File: config.mk
export PLATFORM = ihp-sg13g2
export DESIGN_NAME = alu_share_ctrl
export DESIGN_NICKNAME = d
export VERILOG_FILES = /design/src/rtl/alu_pkg.sv /design/src/rtl/alu8.sv /design/src/rtl/rr_arb2.sv /design/src/rtl/alu_share_ctrl.sv
export SDC_FILE = /design/constraint.sdc
export NUM_CORES = 1
export LEC_CHECK = 0
export ABC_AREA = 1
export BUFFER_PORTS_ARGS = -buffer_cell sg13g2_buf_2
export CORE_MARGIN = 20
export CORE_UTILIZATION = 55
export CTS_CLUSTER_SIZE = 4
export DETAILED_ROUTE_END_ITERATION = 8
export GPL_TIMING_DRIVEN = 0
export PLACE_DENSITY = 0.8
export SYNTH_ARGS = -nofsm -noshare
export SYNTH_HDL_FRONTEND = slang
export SYNTH_SLANG_ARGS = --single-unit
File: constraint.sdc
create_clock -name clk -period 4.1 [get_ports clk]
set_input_delay 0.41 -clock clk [delete_from_list [all_inputs] [get_ports clk]]
set_output_delay 0.41 -clock clk [all_outputs]
set_load 0.02 [all_outputs]
File: src/rtl/alu_pkg.sv
// alu_pkg: shared definitions for the shared-ALU slice.
//   - ALU opcode constants
//   - FSM state encoding for alu_share_ctrl
//   - op_is_illegal(): true for opcodes that have no ALU operation
package alu_pkg;

    localparam logic [2:0] OP_ADD = 3'b001;
    localparam logic [2:0] OP_SUB = 3'b010;
    localparam logic [2:0] OP_NEG = 3'b011;
    localparam logic [2:0] OP_OR  = 3'b101;
    localparam logic [2:0] OP_XOR = 3'b110;

    typedef enum logic [1:0] {
        ST_IDLE = 2'd0,
        ST_EXEC = 2'd1,
        ST_RESP = 2'd2
    } state_e;

    function automatic logic op_is_illegal(input logic [2:0] op);
        return !(op inside {OP_ADD, OP_SUB, OP_NEG, OP_OR, OP_XOR});
    endfunction

endpackage

File: src/rtl/alu8.sv
// alu8: combinational 8-bit ALU with 9-bit result (bit 8 = carry).
// Ports:
//   a, b  in  8 : operands
//   op    in  3 : opcode (see alu_pkg)
//   y     out 9 : result; unused opcodes give 0
import alu_pkg::*;

module alu8 (
    input  logic [7:0] a,
    input  logic [7:0] b,
    input  logic [2:0] op,
    output logic [8:0] y
);

    always_comb begin
        y = '0;
        case (op)
            OP_ADD:  y = {1'b0, a} + {1'b0, b};
            OP_SUB:  y = {1'b0, a - b};
            OP_NEG:  y = {1'b0, ~a + 8'd1};
            OP_OR:   y = {1'b0, a | b};
            OP_XOR:  y = {1'b0, a ^ b};
            default: y = '0;
        endcase
    end

endmodule

File: src/rtl/rr_arb2.sv
// rr_arb2: two-input round-robin grant (combinational).
// Ports:
//   valid      in  2 : request valids
//   last_grant in  1 : requester served most recently
//   grant      out 2 : one-hot grant, or 0 when nothing is valid
module rr_arb2 (
    input  logic [1:0] valid,
    input  logic       last_grant,
    output logic [1:0] grant
);

    always_comb begin
        grant = '0;
        case (valid)
            2'b01:   grant = 2'b01;
            2'b10:   grant = 2'b10;
            // Tie: the requester not served last time wins.
            2'b11:   grant = last_grant ? 2'b01 : 2'b10;
            default: grant = '0;
        endcase
    end

endmodule

File: src/rtl/alu_share_ctrl.sv
// alu_share_ctrl: two-requester arbiter/sequencer for a shared 8-bit ALU.
// IDLE grants one requester (round-robin) and captures its operands,
// EXEC registers the ALU result, RESP holds it until the consumer takes it.
// Ports:
//   clk, rst_n                         : clock, async active-low reset
//   reqN_valid/ready/a/b/op (N = 0, 1) : requester channels
//   rsp_valid/ready/id/data/err        : response channel
//   busy                               : FSM not in IDLE
// Parameter PRIO_INIT: requester that wins the first tie after reset.
// Build macro ALU_SHARE_OPCHK_EN: flag illegal opcodes on rsp_err.
import alu_pkg::*;

module alu_share_ctrl #(
    parameter int unsigned PRIO_INIT = 0
) (
    input  logic       clk,
    input  logic       rst_n,
    input  logic       req0_valid,
    output logic       req0_ready,
    input  logic [7:0] req0_a,
    input  logic [7:0] req0_b,
    input  logic [2:0] req0_op,
    input  logic       req1_valid,
    output logic       req1_ready,
    input  logic [7:0] req1_a,
    input  logic [7:0] req1_b,
    input  logic [2:0] req1_op,
    output logic       rsp_valid,
    input  logic       rsp_ready,
    output logic       rsp_id,
    output logic [8:0] rsp_data,
    output logic       rsp_err,
    output logic       busy
);

    // last_grant starts as the opposite of the preferred requester
    localparam logic LAST_GRANT_INIT = (PRIO_INIT == 0) ? 1'b1 : 1'b0;

    state_e     state_q;
    logic [7:0] a_q, b_q;
    logic [2:0] op_q;
    logic       id_q;
    logic [8:0] rsp_data_q;
    logic       rsp_valid_q;
    logic       busy_q;
    logic       last_grant_q;
    logic [1:0] grant;
    logic [8:0] alu_y;

    rr_arb2 u_arb (
        .valid      ({req1_valid, req0_valid}),
        .last_grant (last_grant_q),
        .grant      (grant)
    );

    // ALU sees only the captured operands, never the live request fields
    alu8 u_alu (
        .a  (a_q),
        .b  (b_q),
        .op (op_q),
        .y  (alu_y)
    );

    assign req0_ready = (state_q == ST_IDLE) && grant[0];
    assign req1_ready = (state_q == ST_IDLE) && grant[1];

`ifdef ALU_SHARE_OPCHK_EN
    logic rsp_err_q;
`endif

    always_ff @(posedge clk or negedge rst_n) begin
        if (!rst_n) begin
            state_q      <= ST_IDLE;
            a_q          <= '0;
            b_q          <= '0;
            op_q         <= '0;
            id_q         <= 1'b0;
            rsp_data_q   <= '0;
            rsp_valid_q  <= 1'b0;
            busy_q       <= 1'b0;
            last_grant_q <= LAST_GRANT_INIT;
`ifdef ALU_SHARE_OPCHK_EN
            rsp_err_q    <= 1'b0;
`endif
        end else begin
            case (state_q)
                ST_IDLE: begin
                    if (|grant) begin
                        a_q     <= grant[1] ? req1_a  : req0_a;
                        b_q     <= grant[1] ? req1_b  : req0_b;
                        op_q    <= grant[1] ? req1_op : req0_op;
                        id_q    <= grant[1];
                        busy_q  <= 1'b1;
                        state_q <= ST_EXEC;
                    end
                end
                ST_EXEC: begin
`ifdef ALU_SHARE_OPCHK_EN
                    rsp_err_q  <= op_is_illegal(op_q);
                    rsp_data_q <= op_is_illegal(op_q) ? '0 : alu_y;
`else
                    rsp_data_q <= alu_y;
`endif
                    rsp_valid_q <= 1'b1;
                    state_q     <= ST_RESP;
                end
                ST_RESP: begin
                    if (rsp_ready) begin
                        last_grant_q <= id_q;
                        rsp_valid_q  <= 1'b0;
                        busy_q       <= 1'b0;
                        state_q      <= ST_IDLE;
                    end
                end
                default: begin
                    rsp_valid_q <= 1'b0;
                    busy_q      <= 1'b0;
                    state_q     <= ST_IDLE;
                end
            endcase
        end
    end

    assign rsp_valid = rsp_valid_q;
    assign rsp_id    = id_q;
    assign rsp_data  = rsp_data_q;
    assign busy      = busy_q;

`ifdef ALU_SHARE_OPCHK_EN
    assign rsp_err = rsp_err_q;
`else
    assign rsp_err = 1'b0;
`endif

endmodule

==> impl_metrics.py, run 1 <==
metrics = {
    "route": {
        "wl_metal3_um": 4257,
        "wl_metal4_um": 209,
        "wl_metal2_um": 4640,
        "post-route-drc-count": 0,
        "via_per_inst": 5.838,
        "wl_per_cell_um": 22.75,
        "vias": 2341,
        "initialDrtViolationCount": 167,
        "dr.pass1.iters": 4,
        "drtAntennaViolNets": 0,
        "wl_um": 9122,
    },
    "global_routing": {
        "antenna_found_initial": 0,
        "grt_pass1_wl_um": 14360,
        "overflow": 0,
        "grt_max_degree": 9,
        "grt_pass1_vias": 2337,
        "grt_use_total_pct": 8.215,
    },
    "yosys": {
        "yosys.area_share.simple_pct": 29.37,
        "yosys-top-cells-area": "dfrbpq_1, nand2_1, a21oi_1, inv_1, a22oi_1",
        "synth_cells": 315,
        "synth_warnings": 1,
        "synth_compound_area_share_pct": 19.62,
        "syn-num-nets": 358,
        "ys_types": 26,
        "synth_area_um2": 4066,
        "synth-xor-area-share_pct": 1.428,
        "ys_seq_area_share_pct": 40.97,
        "synth.area.mux_share_pct": 0,
        "synth_comb_area_leader": "simple AND/OR/NAND/NOR gates",
        "synth_top_area_share_pct": 40.97,
        "ys_ff_latch": 34,
        "yosys.area.top_type": "dfrbpq_1",
        "synth.avg_cell_area_um2": 12.91,
    },
    "run": {
        "cap_violations": 0,
    },
    "worst_setup_path": {
        "path_cells": "nor2_1 > inv_1 > nor2_1 > inv_1 > nor2_1 > inv_1 > nor2_1 > inv_1 > nor2_1 > inv_1 > nor2_2 > xnor2_1 > a221oi_1 > nand2_1 > nor2_2 > nor2b_1",
        "slowest_delay_ns": 0.23,
        "crit_type": "reg2reg",
        "critical_path_required_ns": 4.21,
        "cp.arrival_ns": 1.62,
        "path_max_fanout": 7,
        "start_kind": "flop",
        "worstSetupEndpointType": "flop",
        "critPathSlowestCell": "dfrbpq_1",
    },
    "cells_and_area": {
        "layout.nets": 440,
        "seqCellArea_um2": 1666,
        "design_area_um2": 4846,
        "antennaDiodeCount": 0,
        "final_common_cell": "nand2_1",
        "nFillCells": 409,
        "multi_input_area_um2": 2050,
        "drive_above_1_share_pct": 23.19,
        "final_cell_mix": "nand2_1, buf_2, inv_1, a21oi_1, dfrbpq_1",
        "area_growth_pct": 19.19,
    },
    "sta": {
        "fanout_violations": 0,
        "grt_setup_unrepaired": "no",
        "final-hold-violation-count": 0,
        "tightestPinTransition_ns": 0.4924,
        "setup_tns_ns": 0,
        "clock.fmax_mhz": 662.8,
        "period_needed_ns": 1.509,
        "skew_ns": 0.007061,
        "slew_headroom_pct": 80.36,
        "drv_slew": 0,
        "setup_viol": 0,
        "final.period_utilization_pct": 36.80,
    },
    "clock_tree": {
        "cts_tree": "built",
        "cts_setup_buffers": 0,
        "htreeDepth": 3,
        "insertion_delay_ns": 0.22,
        "postCtsHoldBufs": 0,
        "cts.sinks": 34,
        "clockBufferDepth": 2,
        "cts_buffers": 9,
        "path_clk_slew_ns": 0.04,
        "root_buffer": "buf_4",
        "cts-resized-gates": 0,
    },
    "floorplanning": {
        "initial_core_util_pct": 57.23,
        "core-area_um2": 7105,
        "die_area_um2": 15870,
        "fp.dieH_um": 126.0,
        "num_rows": 22,
        "pin_count": 58,
        "taps": 0,
        "die_x_um": 126.0,
    },
    "placement": {
        "gp_congestion": 0.5579,
        "io_buffers": 56,
        "place_hpwl_um": 7461,
        "placed_cell_area_um2": 4683,
    },
    "worst_hold_path": {
        "hold_path_class": "reg2reg",
    },
    "power_and_ir_drop": {
        "vdd_drop_max_v": 0.006109,
        "powerDensity_nw_per_um2": 362.8,
        "p_leak_nw": 157.8,
    },
    "outcome": {
        "status": "completed",
    },
}
==> logic make-up (layout without fill, tap and decap cells) <==
group	after synthesis	count (layout)
buf+inv	57	143
xor+xnor	4	4
flops	34	34
other cells	1	1
simple gates	139	139
compound gates	80	80
==> power by group <==
group	internal (W)	total [W]	switching, W
Sequential	0.000673	0.000760	0.0000865
Combinational	0.000311	0.000832	0.000521
Clock	0.0000847	0.000166	0.0000812
Total	0.00107	0.00176	0.000689
==> worst paths after layout <==
check                              end  cells after the start        start  slack [ns]
setup / recovery           rsp_data[7]                     16       a_q[1]        2.59
hold / removal             rsp_data[6]                      2  rsp_data[6]        0.29
setup reg to reg           rsp_data[7]                     16       a_q[1]        2.59
hold reg to reg            rsp_data[6]                      2  rsp_data[6]        0.29
max in group asynchronous      op_q[0]                      4        rst_n        3.00
min in group asynchronous  rsp_data[8]                      3        rst_n        0.66
==> area by class of cell <==
class | instances | area share, %
Buffer | 9 | 1.348
Clock buffer | 9 | 2.696
Clock inverter | 6 | 0.6739
Sequential cell | 34 | 34.37
Inverter | 48 | 5.728
Timing Repair Buffer | 71 | 12.73
Multi-Input combinational cell | 223 | 42.31
Tie cell | 1 | 0.1498
==> metal layers <==
layer / track usage [%] / share of wire (%)
Metal2: 20.42 / 51
Metal3: 13.32 / 47
Metal4: 0 / 2.3
Metal5: 0 / 0.16
==> stage by stage <==
| stage | cells | util, % | hold WS, ns | setup WS (ns) | power [W] |
|---|---|---|---|---|---|
| 2_1_floorplan | 315 | - | 0.2768 | 2.780 | 0.001348 |
| 3_3_place_gp | 371 | 64.38 | 0.2766 | 2.683 | 0.001538 |
| 3_5_place_dp | 386 | 65.91 | 0.2802 | 2.569 | 0.001590 |
| 4_1_cts | 401 | 68.21 | 0.2933 | 2.620 | 0.001760 |
| 5_1_grt | 401 | 68.21 | 0.3060 | 2.385 | 0.001888 |
| 6_report | 401 | 68.21 | 0.2885 | 2.591 | 0.001758 |
==> cells in the mapped netlist (all sizes together) <==
cell type   n
o21ai      17
tielo       1
inv        48
nand2b      3
a221oi      4
nor2b       8
buf         9
xor2        1
dfrbpq     34
and3        2
a21o        4
nor4        1
and2        1
nand3b      1
a21oi      35
nor2       23
nand3      15
xnor2       3
nor3       10
nand2      75
a22oi      20
==> state kept, by name, summed over array words and instances, names as in the netlist <==
signal,flops
rsp_data,9
state_q,2
busy,1
rsp_valid,1
b_q,8
a_q,8
rsp_id,1
last_grant_q,1
op_q,3
==> critical path: cells and delay by family, from the launching register on <==
| family | cells | cell delay [ns] |
|---|---|---|
| AO/OA/AOI/OAI | 1 | 0.16 |
| XOR/XNOR | 1 | 0.07 |
| buffers and inverters | 5 | 0.31 |
| flip-flops | 1 | 0.23 |
| AND/OR/NAND/NOR | 9 | 0.62 |
Power figures use the tool's default switching activity.
==> run 2, diff against run 1 <==
--- a/config.mk
+++ b/config.mk
@@ -5,14 +5,14 @@
 export SDC_FILE = /design/constraint.sdc
 export NUM_CORES = 1
 export LEC_CHECK = 0
-export ABC_AREA = 1
+export ABC_AREA = 0
 export BUFFER_PORTS_ARGS = -buffer_cell sg13g2_buf_2
 export CORE_MARGIN = 20
 export CORE_UTILIZATION = 55
 export CTS_CLUSTER_SIZE = 4
 export DETAILED_ROUTE_END_ITERATION = 8
 export GPL_TIMING_DRIVEN = 0
-export PLACE_DENSITY = 0.8
+export PLACE_DENSITY = 0.78
 export SYNTH_ARGS = -nofsm -noshare
 export SYNTH_HDL_FRONTEND = slang
 export SYNTH_SLANG_ARGS = --single-unit
==> constraint.sdc (replaced) <==
create_clock -name clk -period 1.4 [get_ports clk]
set_input_delay 0.14 -clock clk [delete_from_list [all_inputs] [get_ports clk]]
set_output_delay 0.14 -clock clk [all_outputs]
set_load 0.02 [all_outputs]
==> run 2 against run 1 <==
Compared with the run above: flip-flop and latch count did not move; largest power group unchanged; die area rose by 14%; combinational power rose to 4.4 times the previous value; synthesized cell count rose by 14%; highest routed layer unchanged; clock skew fell by 0.0018 ns; non-clock buffer count rose by 40; clock power rose to 2.9 times the previous value; critical endpoint is now rsp_data[1]; worst hold slack got worse by 0.22 ns; critical path depth fell by 6; largest cell class unchanged; via count rose by 27%.
==> impl_metrics.py, run 2 <==
metrics = {
    "cells_and_area": {
        "area_growth_pct": 22.67,
        "nFillCells": 435,
        "drive_above_1_share_pct": 23.73,
        "final_common_cell": "buf_2",
        "final_cell_mix": "buf_2, buf_1, o21ai_1, nand2_1, a21oi_1",
        "finish.utilization_pct": 70.53,
        "largest_register_ffs": 9,
        "antennaDiodeCount": 0,
        "design_area_um2": 5989,
        "layout.nets": 511,
    },
    "yosys": {
        "ys.flop_type": "dfrbpq_1",
        "synth_area_um2": 4883,
        "yosys-top-cells-area": "dfrbpq_1, o21ai_1, a21oi_1, nand2_1, nor2_1",
        "synth_cells": 358,
        "synth.avg_cell_area_um2": 13.64,
        "yosys.area.top_type": "dfrbpq_1",
        "synth_warnings": 1,
        "synth_top_area_share_pct": 34.11,
        "ys_seq_area_share_pct": 34.11,
        "syn-num-nets": 401,
        "ys_types": 36,
        "ys_ff_latch": 34,
        "synthTopCellsByCount": "o21ai_1, a21oi_1, nand2_1",
        "yosysMostFrequentCell": "o21ai_1",
    },
    "worst_setup_path": {
        "path_max_fanout": 8,
        "r2r_start": "op_q[1]",
        "start_kind": "flop",
        "startpoint": "op_q[1]",
        "r2r_slack_ns": 0.02,
        "critPathCapture": "rsp_data[1]",
        "crit_type": "reg2reg",
        "worstSetupEndpointType": "flop",
        "cp.arrival_ns": 1.48,
        "r2r_cells": 10,
        "critical_path_required_ns": 1.49,
        "worstReg2RegEnd": "rsp_data[1]",
    },
    "sta": {
        "fanout_violations": 0,
        "final.period_utilization_pct": 98.91,
        "clock.fmax_mhz": 722.2,
        "tightestPinTransition_ns": 0.2506,
        "skew_ns": 0.005294,
        "slew_headroom_pct": 90.01,
        "worst_slack_ns": 0.01525,
        "period_needed_ns": 1.385,
        "setup_viol": 0,
        "grt_setup_unrepaired": "yes",
        "drv_slew": 0,
        "final-hold-violation-count": 0,
    },
    "global_routing": {
        "grt_pass1_vias": 2764,
        "grt_max_degree": 9,
        "antenna_found_initial": 0,
        "grt_use_total_pct": 8.851,
        "overflow": 0,
        "grt_pass1_wl_um": 17750,
    },
    "placement": {
        "io_buffers": 56,
        "placed_cell_area_um2": 5558,
        "place_ws_ns": -0.3042,
        "place_hpwl_um": 9130,
        "gp_congestion": 0.5286,
    },
    "route": {
        "initialDrtViolationCount": 159,
        "wl_metal4_um": 887,
        "wl_per_cell_um": 24.77,
        "vias": 2964,
        "wl_metal3_um": 4721,
        "via_per_inst": 6.280,
        "drtAntennaViolNets": 0,
        "post-route-drc-count": 0,
        "wl_um": 11690,
        "wl_metal2_um": 6016,
        "dr.pass1.iters": 4,
    },
    "floorplanning": {
        "die_x_um": 134.2,
        "pin_count": 58,
        "taps": 0,
        "fp.dieH_um": 134.2,
        "core-area_um2": 8491,
        "initial_core_util_pct": 57.50,
        "die_area_um2": 18020,
        "num_rows": 24,
    },
    "clock_tree": {
        "cts.sinks": 34,
        "path_clk_slew_ns": 0.04,
        "insertion_delay_ns": 0.22,
        "clockBufferDepth": 2,
        "htreeDepth": 3,
        "cts_tree": "built",
        "root_buffer": "buf_4",
        "cts_buffers": 9,
    },
    "power_and_ir_drop": {
        "powerDensity_nw_per_um2": 1073,
        "vdd_drop_max_v": 0.01423,
        "p_leak_nw": 192.4,
        "total_power_w": 0.006425,
    },
    "worst_hold_path": {
        "hold_path_class": "in2reg",
    },
    "run": {
        "cap_violations": 0,
    },
    "outcome": {
        "status": "completed",
    },
}
## run 2: cell types whose count changed after synthesis, moves of 16 or more
cell	change
inv_1	-30
nand2_2	-16
a22oi_1	-16
o21ai_1	+24
nand2_1	-23
## run 2: repair_timing
| action | 4_1_cts | 5_1_grt |
|---|---|---|
| gates resized for setup | 14 | 14 |
| setup buffers | 4 | 16 |
| setup endpoints to repair | 8 | 6 |
| hold buffers | 0 | 0 |
| gates cloned | 0 | 0 |
| pin swaps | 4 | 18 |
## run 2: report_power, final
group	switching, W	internal [W]	total [W]
Clock	0.000241	0.000248	0.000489
Combinational	0.00207	0.00160	0.00367
Sequential	0.000276	0.00199	0.00226
Total	0.00259	0.00384	0.00642
## run 2: critical path, stage by stage, from the launching register on
cell      delay (ns)
dfrbpq_1        0.17
buf_2           0.08
buf_2           0.13
nand2b_1        0.16
nor2_2          0.10
buf_2           0.12
buf_4           0.13
a21oi_1         0.04
a221oi_1        0.11
a221oi_1        0.09
o21ai_1         0.11
## run 2: cell families (layout without fill, tap and decap cells)
family / after synthesis / in the layout / share of synthesized area [%]
buf+inv: 38 / 152 / 7.172
flops: 34 / 34 / 34.11
simple gates: 153 / 153 / 27.83
mux: 12 / 12 / 4.459
xor+xnor: 16 / 16 / 4.757
compound gates: 104 / 104 / 21.51
other cells: 1 / 1 / 0.1486
## run 2: how the worst min path moves through the flow
stage          slack [ns]        start          end  cells after the start
2_1_floorplan        0.22    rsp_ready   state_q[1]                      1
3_3_place_gp         0.27  rsp_data[3]  rsp_data[3]                      2
3_5_place_dp         0.28  rsp_data[3]  rsp_data[3]                      2
4_1_cts              0.06    rsp_ready   state_q[1]                      2
5_1_grt              0.05    rsp_ready   state_q[1]                      2
6_report             0.07    rsp_ready   state_q[1]                      2
## run 2: cell type report
class	instances	area [µm²]	share of cell area, %
Multi-Input combinational cell	285	2908	48.56
Inverter	17	96.16	1.606
Tie cell	1	7.258	0.1212
Clock buffer	9	130.6	2.181
Sequential cell	34	1673	27.93
Timing Repair Buffer	99	887.2	14.81
Clock inverter	6	32.66	0.5453
Buffer	21	254.0	4.241
## run 2: metrics by stage
stage / hold WS (ns) / cells / TNS (ns)
finish: 0.07198 / 472 / 0
global route: 0.05466 / 472 / -0.05907
CTS: 0.06031 / 456 / 0
detailed placement: 0.2794 / 437 / -1.385
global placement: 0.2725 / 414 / -0.003136
floorplan: 0.2211 / 358 / 0
## run 2: per-layer routing
layer	track usage [%]	up-vias	part of all wire (%)
Metal1	-	1494	-
Metal2	24.24	1301	51
Metal3	12.64	159	40
Metal4	0.05328	10	7.6
Metal5	0	-	0.57
